===== src/rtl/fica_pkg.sv =====
// Shared constants for the FastICA iteration scheduler: state encoding and default widths.
package fica_pkg;

    localparam int unsigned FICA_DW  = 16;
    localparam int unsigned FICA_ITW = 7;
    localparam int unsigned STATE_W  = 3;

    localparam logic [STATE_W-1:0] ST_IDLE      = 3'd0;
    localparam logic [STATE_W-1:0] ST_UPDATE    = 3'd1;
    localparam logic [STATE_W-1:0] ST_SYMM_ARM  = 3'd2;
    localparam logic [STATE_W-1:0] ST_SYMM_WAIT = 3'd3;
    localparam logic [STATE_W-1:0] ST_CONV      = 3'd4;
    localparam logic [STATE_W-1:0] ST_DONE      = 3'd5;

endpackage


===== src/rtl/fica_stage_timer.sv =====
// Loadable down-counter with a terminal flag; times the UPDATE stage and the
// optional SYMM_WAIT timeout.
module fica_stage_timer #(
    parameter int unsigned W = 6
) (
    input  logic         clk,
    input  logic         rst_n,
    input  logic         load,
    input  logic [W-1:0] load_val,
    input  logic         dec,
    output logic         tc_c
);

    logic [W-1:0] cnt_q;

    // Load has priority; decrement saturates at zero.
    always_ff @(posedge clk or negedge rst_n) begin
        if (!rst_n) begin
            cnt_q <= '0;
        end else if (load) begin
            cnt_q <= load_val;
        end else if (dec && (cnt_q != '0)) begin
            cnt_q <= cnt_q - W'(1);
        end
    end

    assign tc_c = (cnt_q == '0);

endmodule


===== src/rtl/fica_iter_scheduler.sv =====
// FastICA iteration sequencer: UPDATE -> SYMM_ARM -> SYMM_WAIT -> CONV per iteration,
// ending on convergence, MAX_ITER, or abort.
// Optional macro ICA_SYMM_TIMEOUT_EN bounds SYMM_WAIT to SYMM_TMO cycles and raises fault.
module fica_iter_scheduler
    import fica_pkg::*;
#(
    parameter int unsigned DW         = FICA_DW,
    parameter int unsigned MAX_ITER   = 64,
    parameter int unsigned ITW        = FICA_ITW,
    parameter int unsigned UPD_CYCLES = 4,
    parameter int unsigned SYMM_TMO   = 32
) (
    input  logic          clk_iter,
    input  logic          go_iter,
    input  logic          start,
    input  logic          abort,
    input  logic [DW-1:0] tol,
    input  logic          conv_valid,
    input  logic [DW-1:0] conv_delta,
    input  logic          symm_busy,
    output logic          en_upd,
    output logic          go_symm,
    output logic          en_conv,
    output logic [ITW-1:0] iter_cnt,
    output logic          ica_busy,
    output logic          ica_done,
    output logic          converged,
    output logic          fault
);

    localparam int unsigned TMR_MAX = (UPD_CYCLES > SYMM_TMO) ? UPD_CYCLES : SYMM_TMO;
    localparam int unsigned TMR_W   = $clog2(TMR_MAX + 1);
    localparam logic [TMR_W-1:0] UPD_LOAD = TMR_W'(UPD_CYCLES - 1);
`ifdef ICA_SYMM_TIMEOUT_EN
    localparam logic [TMR_W-1:0] TMO_LOAD = TMR_W'(SYMM_TMO - 1);
`endif

    logic [STATE_W-1:0] state_q, state_d;
    logic [ITW-1:0]     iter_q, iter_d;
    logic [DW-1:0]      tol_q, tol_d;
    logic               conv_q, conv_d;
    logic               fault_q, fault_d;
    logic               seen_q, seen_d;
    logic               tmr_load, tmr_dec, tmr_tc_c;
    logic [TMR_W-1:0]   tmr_val;
    logic [ITW-1:0]     iter_inc;

    assign iter_inc = iter_q + ITW'(1);

    // Shared stage timer: UPDATE length, and SYMM_WAIT timeout when enabled.
    fica_stage_timer #(
        .W (TMR_W)
    ) u_timer (
        .clk      (clk_iter),
        .rst_n    (go_iter),
        .load     (tmr_load),
        .load_val (tmr_val),
        .dec      (tmr_dec),
        .tc_c     (tmr_tc_c)
    );

    // State and run-context registers.
    always_ff @(posedge clk_iter or negedge go_iter) begin
        if (!go_iter) begin
            state_q <= ST_IDLE;
            iter_q  <= '0;
            tol_q   <= '0;
            conv_q  <= 1'b0;
            fault_q <= 1'b0;
            seen_q  <= 1'b0;
        end else begin
            state_q <= state_d;
            iter_q  <= iter_d;
            tol_q   <= tol_d;
            conv_q  <= conv_d;
            fault_q <= fault_d;
            seen_q  <= seen_d;
        end
    end

    // Next-state and register-update logic; abort overrides everything, including start.
    always_comb begin
        state_d  = state_q;
        iter_d   = iter_q;
        tol_d    = tol_q;
        conv_d   = conv_q;
        fault_d  = fault_q;
        seen_d   = seen_q;
        tmr_load = 1'b0;
        tmr_val  = UPD_LOAD;
        tmr_dec  = 1'b0;

        if (abort) begin
            state_d = ST_IDLE;
            iter_d  = '0;
            conv_d  = 1'b0;
            fault_d = 1'b0;
            seen_d  = 1'b0;
        end else begin
            case (state_q)
                ST_IDLE, ST_DONE: begin
                    if (start) begin
                        state_d  = ST_UPDATE;
                        tol_d    = tol;
                        iter_d   = '0;
                        conv_d   = 1'b0;
                        fault_d  = 1'b0;
                        tmr_load = 1'b1;
                    end
                end
                ST_UPDATE: begin
                    if (tmr_tc_c) begin
                        state_d = ST_SYMM_ARM;
                    end else begin
                        tmr_dec = 1'b1;
                    end
                end
                ST_SYMM_ARM: begin
                    state_d = ST_SYMM_WAIT;
                    seen_d  = 1'b0;
`ifdef ICA_SYMM_TIMEOUT_EN
                    tmr_load = 1'b1;
                    tmr_val  = TMO_LOAD;
`endif
                end
                ST_SYMM_WAIT: begin
                    if (symm_busy) begin
                        seen_d = 1'b1;
                    end
                    if (seen_q && !symm_busy) begin
                        state_d = ST_CONV;
`ifdef ICA_SYMM_TIMEOUT_EN
                    end else if (tmr_tc_c) begin
                        state_d = ST_DONE;
                        fault_d = 1'b1;
                        conv_d  = 1'b0;
                    end else begin
                        tmr_dec = 1'b1;
`endif
                    end
                end
                ST_CONV: begin
                    if (conv_valid) begin
                        iter_d = iter_inc;
                        if (conv_delta < tol_q) begin
                            state_d = ST_DONE;
                            conv_d  = 1'b1;
                        end else if (iter_inc == ITW'(MAX_ITER)) begin
                            state_d = ST_DONE;
                            conv_d  = 1'b0;
                        end else begin
                            state_d  = ST_UPDATE;
                            tmr_load = 1'b1;
                        end
                    end
                end
                default: begin
                    state_d = ST_IDLE;
                end
            endcase
        end
    end

    // Stage enables decoded from state; go_symm low holds the symm controller in reset.
    assign en_upd    = (state_q == ST_UPDATE);
    assign go_symm   = (state_q == ST_SYMM_WAIT) || (state_q == ST_CONV);
    assign en_conv   = (state_q == ST_CONV);
    assign ica_busy  = (state_q != ST_IDLE) && (state_q != ST_DONE);
    assign ica_done  = (state_q == ST_DONE);
    assign iter_cnt  = iter_q;
    assign converged = conv_q;
`ifdef ICA_SYMM_TIMEOUT_EN
    assign fault     = fault_q;
`else
    assign fault     = 1'b0;
`endif

endmodule


===== config.mk =====
export PLATFORM = ihp-sg13g2
export DESIGN_NAME = fica_iter_scheduler
export DESIGN_NICKNAME = d
export VERILOG_FILES = /design/src/rtl/fica_pkg.sv /design/src/rtl/fica_stage_timer.sv /design/src/rtl/fica_iter_scheduler.sv
export SDC_FILE = /design/constraint.sdc
export NUM_CORES = 1
export LEC_CHECK = 0
export BUFFER_PORTS_ARGS = -buffer_cell sg13g2_buf_2
export CORE_MARGIN = 20
export CORE_UTILIZATION = 53
export CTS_BUF_LIST = sg13g2_buf_16
export CTS_CLUSTER_DIAMETER = 50
export DETAILED_ROUTE_END_ITERATION = 12
export PLACE_DENSITY = 0.79
export SYNTH_ARGS = -nofsm -noshare
export SYNTH_HDL_FRONTEND = slang
export SYNTH_HIERARCHICAL = 1
export SYNTH_SLANG_ARGS = --single-unit

===== constraint.sdc =====
create_clock -name clk_iter -period 1.9 [get_ports clk_iter]
set_clock_uncertainty 0.2 [all_clocks]
set_input_delay 0.19 -clock clk_iter [delete_from_list [all_inputs] [get_ports clk_iter]]
set_output_delay 0.19 -clock clk_iter [all_outputs]
set_load 0.01 [all_outputs]

==> impl_metrics.tcl, run 1 <==
set metrics [dict create \
    io_buffer_count 50 \
    holdCritPathClass "input pin to flop" \
    cts_tree "done" \
    vias_per_cell 5.88 \
    nWellTaps 0 \
    worstPathRequired_ns 1.73 \
    hold_viol 0 \
    synth_top_area_share 0.441 \
    path_delay_family "simple AND/OR/NAND/NOR gates" \
    drc 0 \
    cap_violations 0 \
    place.gp.congestion 0.543 \
    yosysTopAreaCell "dfrbpq_1" \
    antenna_found_initial 0 \
    area_delta_synth_final_pct 25.1 \
    synth_flop_cell "dfrbpq_1" \
    die_area_sq_um 15500 \
    fin_crit_ns 1.75 \
    max_stage_delay_ns 0.22 \
    r2r_cells 9 \
    ios 52 \
    crit_end "u_timer/cnt_q[0]$_DFFE_PN0P_" \
    ys_types 38 \
    endpoint_kind "flop" \
    slew_headroom 0.873 \
    worstPathCellList "and4_1 > and2_1 > and3_1 > nor2_1 > and2_1 > a21o_2 > buf_2 > or3_2 > o21ai_1" \
    timing_worst_setup_path_type "flop to flop" \
    r2r_setup_slack_ns 0.15 \
    dp_cells 296 \
    drive_above_1_share 0.244 \
    stdcell_count 312 \
    clkTransAtPathRegs_ns 0.02 \
    ir_drop_mv 4.76 \
    grt-ovfl-total 0 \
    yosysMostFrequentCell "dfrbpq_1" \
    grt_pass1_vias 1898 \
    dr_wl_metal4_um 160 \
    initial_core_util 0.567 \
    synth_common_cells "dfrbpq_1, o21ai_1, inv_1, mux2_1, nand2_1" \
    ys_warn_count 4 \
    total_power_mw 3.29 \
    path_max_fanout 8 \
    r2r_start "iter_cnt[3]$_DFFE_PN0P_" \
    antenna_cells 0 \
    cts_made_buffers 9 \
    worst_pin_slew_ns 0.319 \
    cp-startpoint "iter_cnt[3]$_DFFE_PN0P_" \
    wl_metal2_um 3730 \
    cp.depth 9 \
    syn-instance-count 233 \
    run_status "finished, final reports clean" \
    post-route-util 0.709 \
    cts-htree-levels 3 \
    critPathBufInv 1 \
    rsz0062_at_grt "no" \
    powerDensity_nw_per_um2 697 \
    synthTopCellsByArea "dfrbpq_1, mux2_1, o21ai_1" \
    whs_path_depth 2 \
    drtAntennaViolNets 0 \
    wl_per_cell_um 22.6 \
    postSynthAreaPerCell_sq_um 16.2 \
    grt_max_degree 9 \
    clock_latency_ns 0.16 \
    cp.arrival_ns 1.58 \
    coreArea_sq_um 6670 \
    slowest_stage "dfrbpq_1" \
    max_freq_mhz 571 \
    cts-root-buf "buf_16" \
    grt_first_pass_wirelength_um 11400 \
    drt-total-wl_um 7050 \
    tns_ns 0 \
    synth_area_sq_um 3780 \
    regToRegEndpoint "u_timer/cnt_q[0]$_DFFE_PN0P_" \
    cpMostUsedCell "and2_1" \
    row_count 21 \
    dp_hpwl_um 5540 \
    setup_viol 0 \
    nets 346 \
    ys_seq_area_frac 0.441 \
    cts_sinks 34 \
    layout_worst_path_cycle_share 0.922 \
    fp.dieW_um 124 \
    final_max_slew_viol_count 0 \
    grt.total_usage 0.0651 \
    drv_fanout 0 \
    worst_setup_path_start_kind "flop" \
    num_vias 1833 \
    fin_hold_ws_ns 0.0219 \
    wl_metal3_um 3160 \
    cts.path.max_buffers 2 \
    first_iter_violations 73 \
    die_h_um 124 \
    ys_ff_latch 34 \
    power.leakage_nw 157 \
    dr.pass1.iters 4 \
    hold_buffers 0 \
]
==> final cells by class <==
class,count,area [sq um]
clock buffer,9,408
tie,7,50.8
clock inverter,6,32.7
timing repair buffer,67,581
sequential,34,1670
inverter,18,98.0
fill,300,1940
multi-input combinational,171,1890
==> cell families (layout without fill, tap and decap cells) <==
kind of cell              count (synthesis)  count (layout)  share of synthesized area
buffers and inverters                    26             100                     0.0557
xor gates and xnor gates                  6               6                     0.0231
muxes                                    17              17                     0.0821
DFF                                      34              34                      0.441
and+or+nand+nor                          96              96                      0.255
other                                     2               7                    0.00384
AOI/OAI and AO/OA                        52              52                      0.140
==> repair_timing <==
item                       4_1_cts  5_1_grt
resized for setup                0        1
setup endpoints to repair        0        3
setup buffers                    0        1
==> cells in the final DEF (no fill, tap or decap), types with 2 or more instances in the layout <==
cell,instances
nand3_1,6
nor4_2,4
a21oi_1,7
buf_1,15
o21ai_1,30
buf_16,9
nand2b_2,2
and2_1,3
a21o_2,2
or4_1,4
nor3_1,10
tiehi,2
xnor2_1,2
a221oi_1,5
a22oi_1,5
nor2b_1,10
buf_2,52
mux2_1,16
and3_1,3
nand3b_1,2
nand2_1,15
a21o_1,3
or3_2,2
xor2_1,4
or2_1,3
nor2_1,11
nand2b_1,14
inv_1,24
dfrbpq_1,34
tielo,5
==> where the power goes <==
part,internal (mW),switching [mW]
clock network,0.696,0.253
logic,0.453,0.389
registers,1.34,0.163
total,2.49,0.806
==> sequential cells by signal, summed over array words and instances, names as in the netlist <==
name,count
converged,1
u_timer/cnt_q,6
seen_q,1
iter_cnt,7
state_q,3
tol_q,16
==> layer usage <==
metal / GRT usage / share of wire
Metal5: 0 / 0
Metal4: 0 / 0.023
Metal3: 0.105 / 0.45
Metal2: 0.162 / 0.53
==> metrics by stage <==
stage               worst slack, ns  cell area, sq um
floorplan                     0.222              3810
global placement              0.110              4270
detailed placement           0.0242              4270
CTS                           0.101              4720
global route                 0.0291              4720
finish                        0.147              4720
==> how the worst min path moves through the flow <==
stage / start / endpoint / slack (ns)
2_1_floorplan: abort / seen_q$_DFFE_PN0P_ / 0.05
3_3_place_gp: seen_q$_DFFE_PN0P_ / seen_q$_DFFE_PN0P_ / 0.08
3_5_place_dp: seen_q$_DFFE_PN0P_ / seen_q$_DFFE_PN0P_ / 0.08
4_1_cts: tol[8] / tol_q[8]$_DFFE_PN0P_ / 0.01
5_1_grt: tol[1] / tol_q[1]$_DFFE_PN0P_ / 0.01
6_report: tol[8] / tol_q[8]$_DFFE_PN0P_ / 0.02
Note: power is estimated with default switching activity, not from simulation.
==> inputs of run 2 (changes only) <==
- PLACE_DENSITY: 0.79 -> 0.76
- REMOVE_ABC_BUFFERS: default -> 1
==> run 2 against run 1 <==
Compared with the run above:
- combinational power about the same
- utilization increased by 0.44 points
- wire length increased by 0.65%
- global-route usage about the same
- non-clock buffer count increased by 3
- sequential share of layout area decreased by 0.22 points
- cell count increased by 0.96%
- sequential power about the same
- register-to-register slack got worse by 0.06 ns
- clock-buffer cell count unchanged
- first-iteration DRC count increased by 59%
- critical endpoint is now u_timer/cnt_q[4]$_DFFE_PN0P_
- largest cell class unchanged
- largest power group unchanged
==> impl_metrics.tcl, run 2 (synthesis gave the netlist of run 1 again) <==
set metrics [dict create \
    nets 349 \
    setup_viol 0 \
    fp.dieW_um 124 \
    endpoint_kind "flop" \
    r2r_start "tol_q[15]$_DFFE_PN0P_" \
    largest_reg_flops 16 \
    cts-htree-levels 3 \
    wl_per_cell_um 22.5 \
    whs_endpoint "tol_q[2]$_DFFE_PN0P_" \
    vias_per_cell 5.89 \
    holdCritPathClass "input pin to flop" \
    powerDensity_nw_per_um2 693 \
    cts_tree "done" \
    antenna_found_initial 0 \
    layout_worst_path_cycle_share 0.953 \
    worstPathCellList "xor2_1 > nor4_2 > nand3_1 > nor4_2 > a21o_2 > a21o_1 > buf_1 > or4_1 > and3_1" \
    dr.pass1.iters 4 \
    io_buffer_count 50 \
    top_register "tol_q" \
    final_common_cell "buf_2" \
    antenna_cells 0 \
    r2r_setup_slack_ns 0.09 \
    drt-total-wl_um 7100 \
    grt.total_usage 0.0652 \
    grt_first_pass_wirelength_um 11500 \
    clock_latency_ns 0.16 \
    power.leakage_nw 154 \
    pre_cts_ws_ns 0.0525 \
    regToRegEndpoint "u_timer/cnt_q[4]$_DFFE_PN0P_" \
    drc 0 \
    die_area_sq_um 15500 \
    cp.arrival_ns 1.65 \
    worst_pin_slew_ns 0.265 \
    ir_drop_mv 2.75 \
    die_h_um 124 \
    fillCellCount 313 \
    slowest_stage "dfrbpq_1" \
    timing_worst_setup_path_type "flop to flop" \
    nWellTaps 0 \
    grt_max_degree 9 \
    layout_setup_ws_ns 0.0898 \
    fin_hold_ws_ns 0.0197 \
    cts_sinks 34 \
    worstPathRequired_ns 1.74 \
    row_count 21 \
    slew_headroom 0.894 \
    whs_path_depth 2 \
    clkTransAtPathRegs_ns 0.02 \
    r2r_cells 9 \
    drive_above_1_share 0.238 \
    cts_made_buffers 9 \
    most-common-layout-cells "buf_2, dfrbpq_1, o21ai_1, inv_1, buf_1" \
    holdCritStartpoint "tol[2]" \
    fin_crit_ns 1.81 \
    initial_core_util 0.567 \
    run_status "finished, final reports clean" \
    drtAntennaViolNets 0 \
    max_freq_mhz 552 \
    grt-ovfl-total 0 \
    grt_pass1_vias 1934 \
    design_area_sq_um 4750 \
    final_max_slew_viol_count 0 \
    cpMostUsedCell "nor4_2" \
    hold_viol 0 \
    dp_hpwl_um 5500 \
    cp-startpoint "tol_q[15]$_DFFE_PN0P_" \
    drv_fanout 0 \
    first_iter_violations 116 \
    rsz0062_at_grt "no" \
    path_delay_family "simple AND/OR/NAND/NOR gates" \
    critPathBufInv 1 \
    num_vias 1856 \
    placed_cell_area_sq_um 4290 \
    cts.path.max_buffers 2 \
    ios 52 \
    cap_violations 0 \
    worst_setup_path_start_kind "flop" \
    path_max_fanout 5 \
    max_stage_delay_ns 0.20 \
    area_delta_synth_final_pct 25.8 \
    coreArea_sq_um 6670 \
    cts-root-buf "buf_16" \
    place.gp.congestion 0.531 \
]
run 2: layer usage:
layer   share of wire  wire (um)  global-route usage  vias to the layer above
Metal5         0.0035         25                   0                        -
Metal4          0.018        126                   0                        2
Metal3           0.45       3160               0.105                       26
Metal2           0.53       3790               0.163                      837
Metal1              -          -                   -                      991
run 2: what timing repair did:
action | CTS | global route
endpoints found under the setup margin | 0 | 4
resized for setup | 0 | 1
hold endpoints to repair | 1 | 0
hold buffers | 1 | 0
setup buffers | 0 | 1
run 2: cell type report:
| type | instances | area, sq um | area share |
|---|---|---|---|
| tie | 7 | 50.8 | 0.0107 |
| sequential | 34 | 1670 | 0.350 |
| clock inverter | 6 | 32.7 | 0.00687 |
| inverter | 18 | 98.0 | 0.0206 |
| multi-input combinational | 171 | 1890 | 0.397 |
| timing repair buffer | 70 | 611 | 0.129 |
| clock buffer | 9 | 408 | 0.0859 |
run 2: metrics by stage:
stage	util	setup TNS, ns	std cells	total power, mW
final	0.713	0	315	3.30
after global routing	0.713	0	315	3.44
after CTS	0.712	0	314	3.30
after detailed placement	0.643	0	298	2.33
after global placement	0.643	0	298	2.31
after floorplan	-	-0.0421	230	2.09
run 2: worst register-to-register path: cells and delay by family, from the launching register on:
family / cells / stage delay, ns
compound gates: 2 / 0.28
flops: 1 / 0.20
xor+xnor: 1 / 0.12
simple gates: 5 / 0.75
buf+inv: 1 / 0.14
run 2: where the power goes:
part | switching (mW) | total [mW] | internal [mW]
Clock | 0.256 | 0.952 | 0.696
Combinational | 0.386 | 0.840 | 0.454
Sequential | 0.164 | 1.50 | 1.34
run 2: worst max-delay path by stage:
stage / slack (ns) / end / cells after the start
global placement: 0.08 / u_timer/cnt_q[1]$_DFFE_PN0P_ / 11
detailed placement: 0.05 / u_timer/cnt_q[1]$_DFFE_PN0P_ / 11
floorplan: -0.02 / u_timer/cnt_q[4]$_DFFE_PN0P_ / 6
global route: 0.003 / u_timer/cnt_q[4]$_DFFE_PN0P_ / 9
CTS: 0.1 / u_timer/cnt_q[1]$_DFFE_PN0P_ / 10
finish: 0.09 / u_timer/cnt_q[4]$_DFFE_PN0P_ / 9
==> inputs of run 3 (changes only) <==
- CELL_PAD_IN_SITES_DETAIL_PLACEMENT: default -> 1
- CELL_PAD_IN_SITES_GLOBAL_PLACEMENT: default -> 1
- CORE_ASPECT_RATIO: default -> 0.5
- CORE_UTILIZATION: 53 -> 43
- CTS_CLUSTER_DIAMETER: 50 -> 40
- PLACE_DENSITY: 0.76 -> 0.78
==> run 3 against run 2 <==
Compared with the run above:
- flip-flop and latch count did not move
- critical path type unchanged
- non-clock buffer count rose by 2
- combinational power rose by 5.1%
- cell area rose by 0.50%
- setup slack improved by 0.0089 ns
- sequential power barely moved
- via count rose by 0.32%
- worst hold slack improved by 0.0021 ns
- wire length rose by 15%
==> impl_metrics.tcl, run 3 (synthesis gave the netlist of run 1 again) <==
set metrics [dict create \
    run_status "finished, final reports clean" \
    layout_worst_path_cycle_share 0.948 \
    slew_headroom 0.884 \
    top_layer_used "Metal4" \
    fin_crit_ns 1.80 \
    hold_viol 0 \
    worstPathRequired_ns 1.74 \
    nWellTaps 0 \
    place.gp.congestion 0.469 \
    timing_worst_setup_path_type "flop to flop" \
    powerDensity_nw_per_um2 698 \
    first_iter_violations 60 \
    holdCritPathClass "input pin to flop" \
    cap_violations 0 \
    area_delta_synth_final_pct 26.5 \
    cts_made_buffers 9 \
    vias_per_cell 5.87 \
    final_max_slew_viol_count 0 \
    initial_core_util 0.473 \
    cts_sinks 34 \
    drc 0 \
    grt-ovfl-total 0 \
    grt_max_degree 9 \
    nets 351 \
    endpoint_kind "flop" \
    coreArea_sq_um 7980 \
    power.leakage_nw 199 \
    cts-htree-levels 3 \
    top_register "tol_q" \
    grt_pass1_vias 2002 \
    final_common_cell "buf_2" \
    cts.path.max_buffers 2 \
    fp.dieW_um 173 \
    io_buffer_count 50 \
    wl_metal3_um 3310 \
    wl_per_cell_um 25.7 \
    cts_tree "done" \
    stdcell_count 317 \
    drive_above_1_share 0.243 \
    setup_viol 0 \
    max_freq_mhz 555 \
    antenna_cells 0 \
    worst_setup_path_start_kind "flop" \
    drv_fanout 0 \
    largest_reg_flops 16 \
    drtAntennaViolNets 0 \
    cp.arrival_ns 1.64 \
    ir_drop_mv 3.75 \
    ios 52 \
    row_count 16 \
    clock_latency_ns 0.16 \
    die_h_um 106 \
    grt.total_usage 0.0631 \
    grt_first_pass_wirelength_um 13000 \
    fillCellCount 545 \
    total_power_mw 3.34 \
    worst_pin_slew_ns 0.291 \
    wl_metal2_um 4810 \
    dr_wl_metal4_um 9 \
    seqCellArea_sq_um 1670 \
    dp_hpwl_um 6410 \
    path_max_fanout 7 \
    most-common-layout-cells "buf_2, dfrbpq_1, o21ai_1, inv_1, buf_1" \
    dp_cells 297 \
    num_vias 1862 \
    multi_input_area_sq_um 1890 \
    drt-total-wl_um 8140 \
    antenna_found_initial 0 \
    dr.pass1.iters 4 \
    die_area_sq_um 18300 \
    clkTransAtPathRegs_ns 0.02 \
    cts-root-buf "buf_16" \
]
run 3: worst paths after layout:
path | from | endpoint | slack, ns | depth (start not counted)
min reg2reg | seen_q$_DFFE_PN0P_ | seen_q$_DFFE_PN0P_ | 0.08 | 2
max in group asynchronous | go_iter | seen_q$_DFFE_PN0P_ | 1.02 | 3
max reg2reg | tol_q[10]$_DFFE_PN0P_ | u_timer/cnt_q[2]$_DFFE_PN0P_ | 0.1 | 10
min in group asynchronous | go_iter | tol_q[6]$_DFFE_PN0P_ | 0.06 | 1
max | tol_q[10]$_DFFE_PN0P_ | u_timer/cnt_q[2]$_DFFE_PN0P_ | 0.1 | 10
min | tol[3] | tol_q[3]$_DFFE_PN0P_ | 0.02 | 2
run 3: cell type report:
class	instances	share of cell area
multi-input cells	171	0.395
flip-flops and latches	34	0.349
repair buffers	72	0.133
clock buffers	9	0.0855
inverters	18	0.0205
tie cells	7	0.0106
clock inverters	6	0.00684
run 3: repair_timing:
| action | CTS | global route |
|---|---|---|
| setup endpoints to repair | 0 | 5 |
| endpoints found under the hold margin | 1 | 0 |
| gates resized for setup | 0 | 1 |
| hold buffers | 1 | 0 |
| setup buffers | 0 | 4 |
run 3: routing by layer:
layer   vias to the layer above  track usage
Metal5                        -            0
Metal2                      865        0.171
Metal1                      995            -
Metal3                        2       0.0916
Metal4                        0            0
run 3: power breakdown:
group	switching, mW	internal (mW)
sequential	0.160	1.34
clock	0.257	0.696
combinational	0.418	0.465
total	0.836	2.50
run 3: through the flow:
stage | util | area [sq um] | TNS, ns | hold slack (ns) | worst slack, ns
after detailed placement | 0.537 | 4290 | -0.00424 | 0.0829 | -0.00424
final | 0.598 | 4780 | 0 | 0.0219 | 0.0987
after global placement | 0.537 | 4290 | 0 | 0.0753 | 0.0613
after global routing | 0.598 | 4780 | -0.0169 | 0.0131 | -0.00989
after floorplan | - | 3700 | -0.0421 | 0.0487 | -0.0234
after CTS | 0.595 | 4750 | 0 | 0.00777 | 0.0438
run 3: critical path, cell delays in order, from the launching register on:
cell      delay, ns
dfrbpq_1       0.21
xor2_1         0.17
nor3_1         0.08
a221oi_1       0.19
o21ai_1        0.10
a21o_2         0.16
a21o_2         0.18
buf_1          0.09
or2_1          0.10
or4_1          0.16
nand3_1        0.05
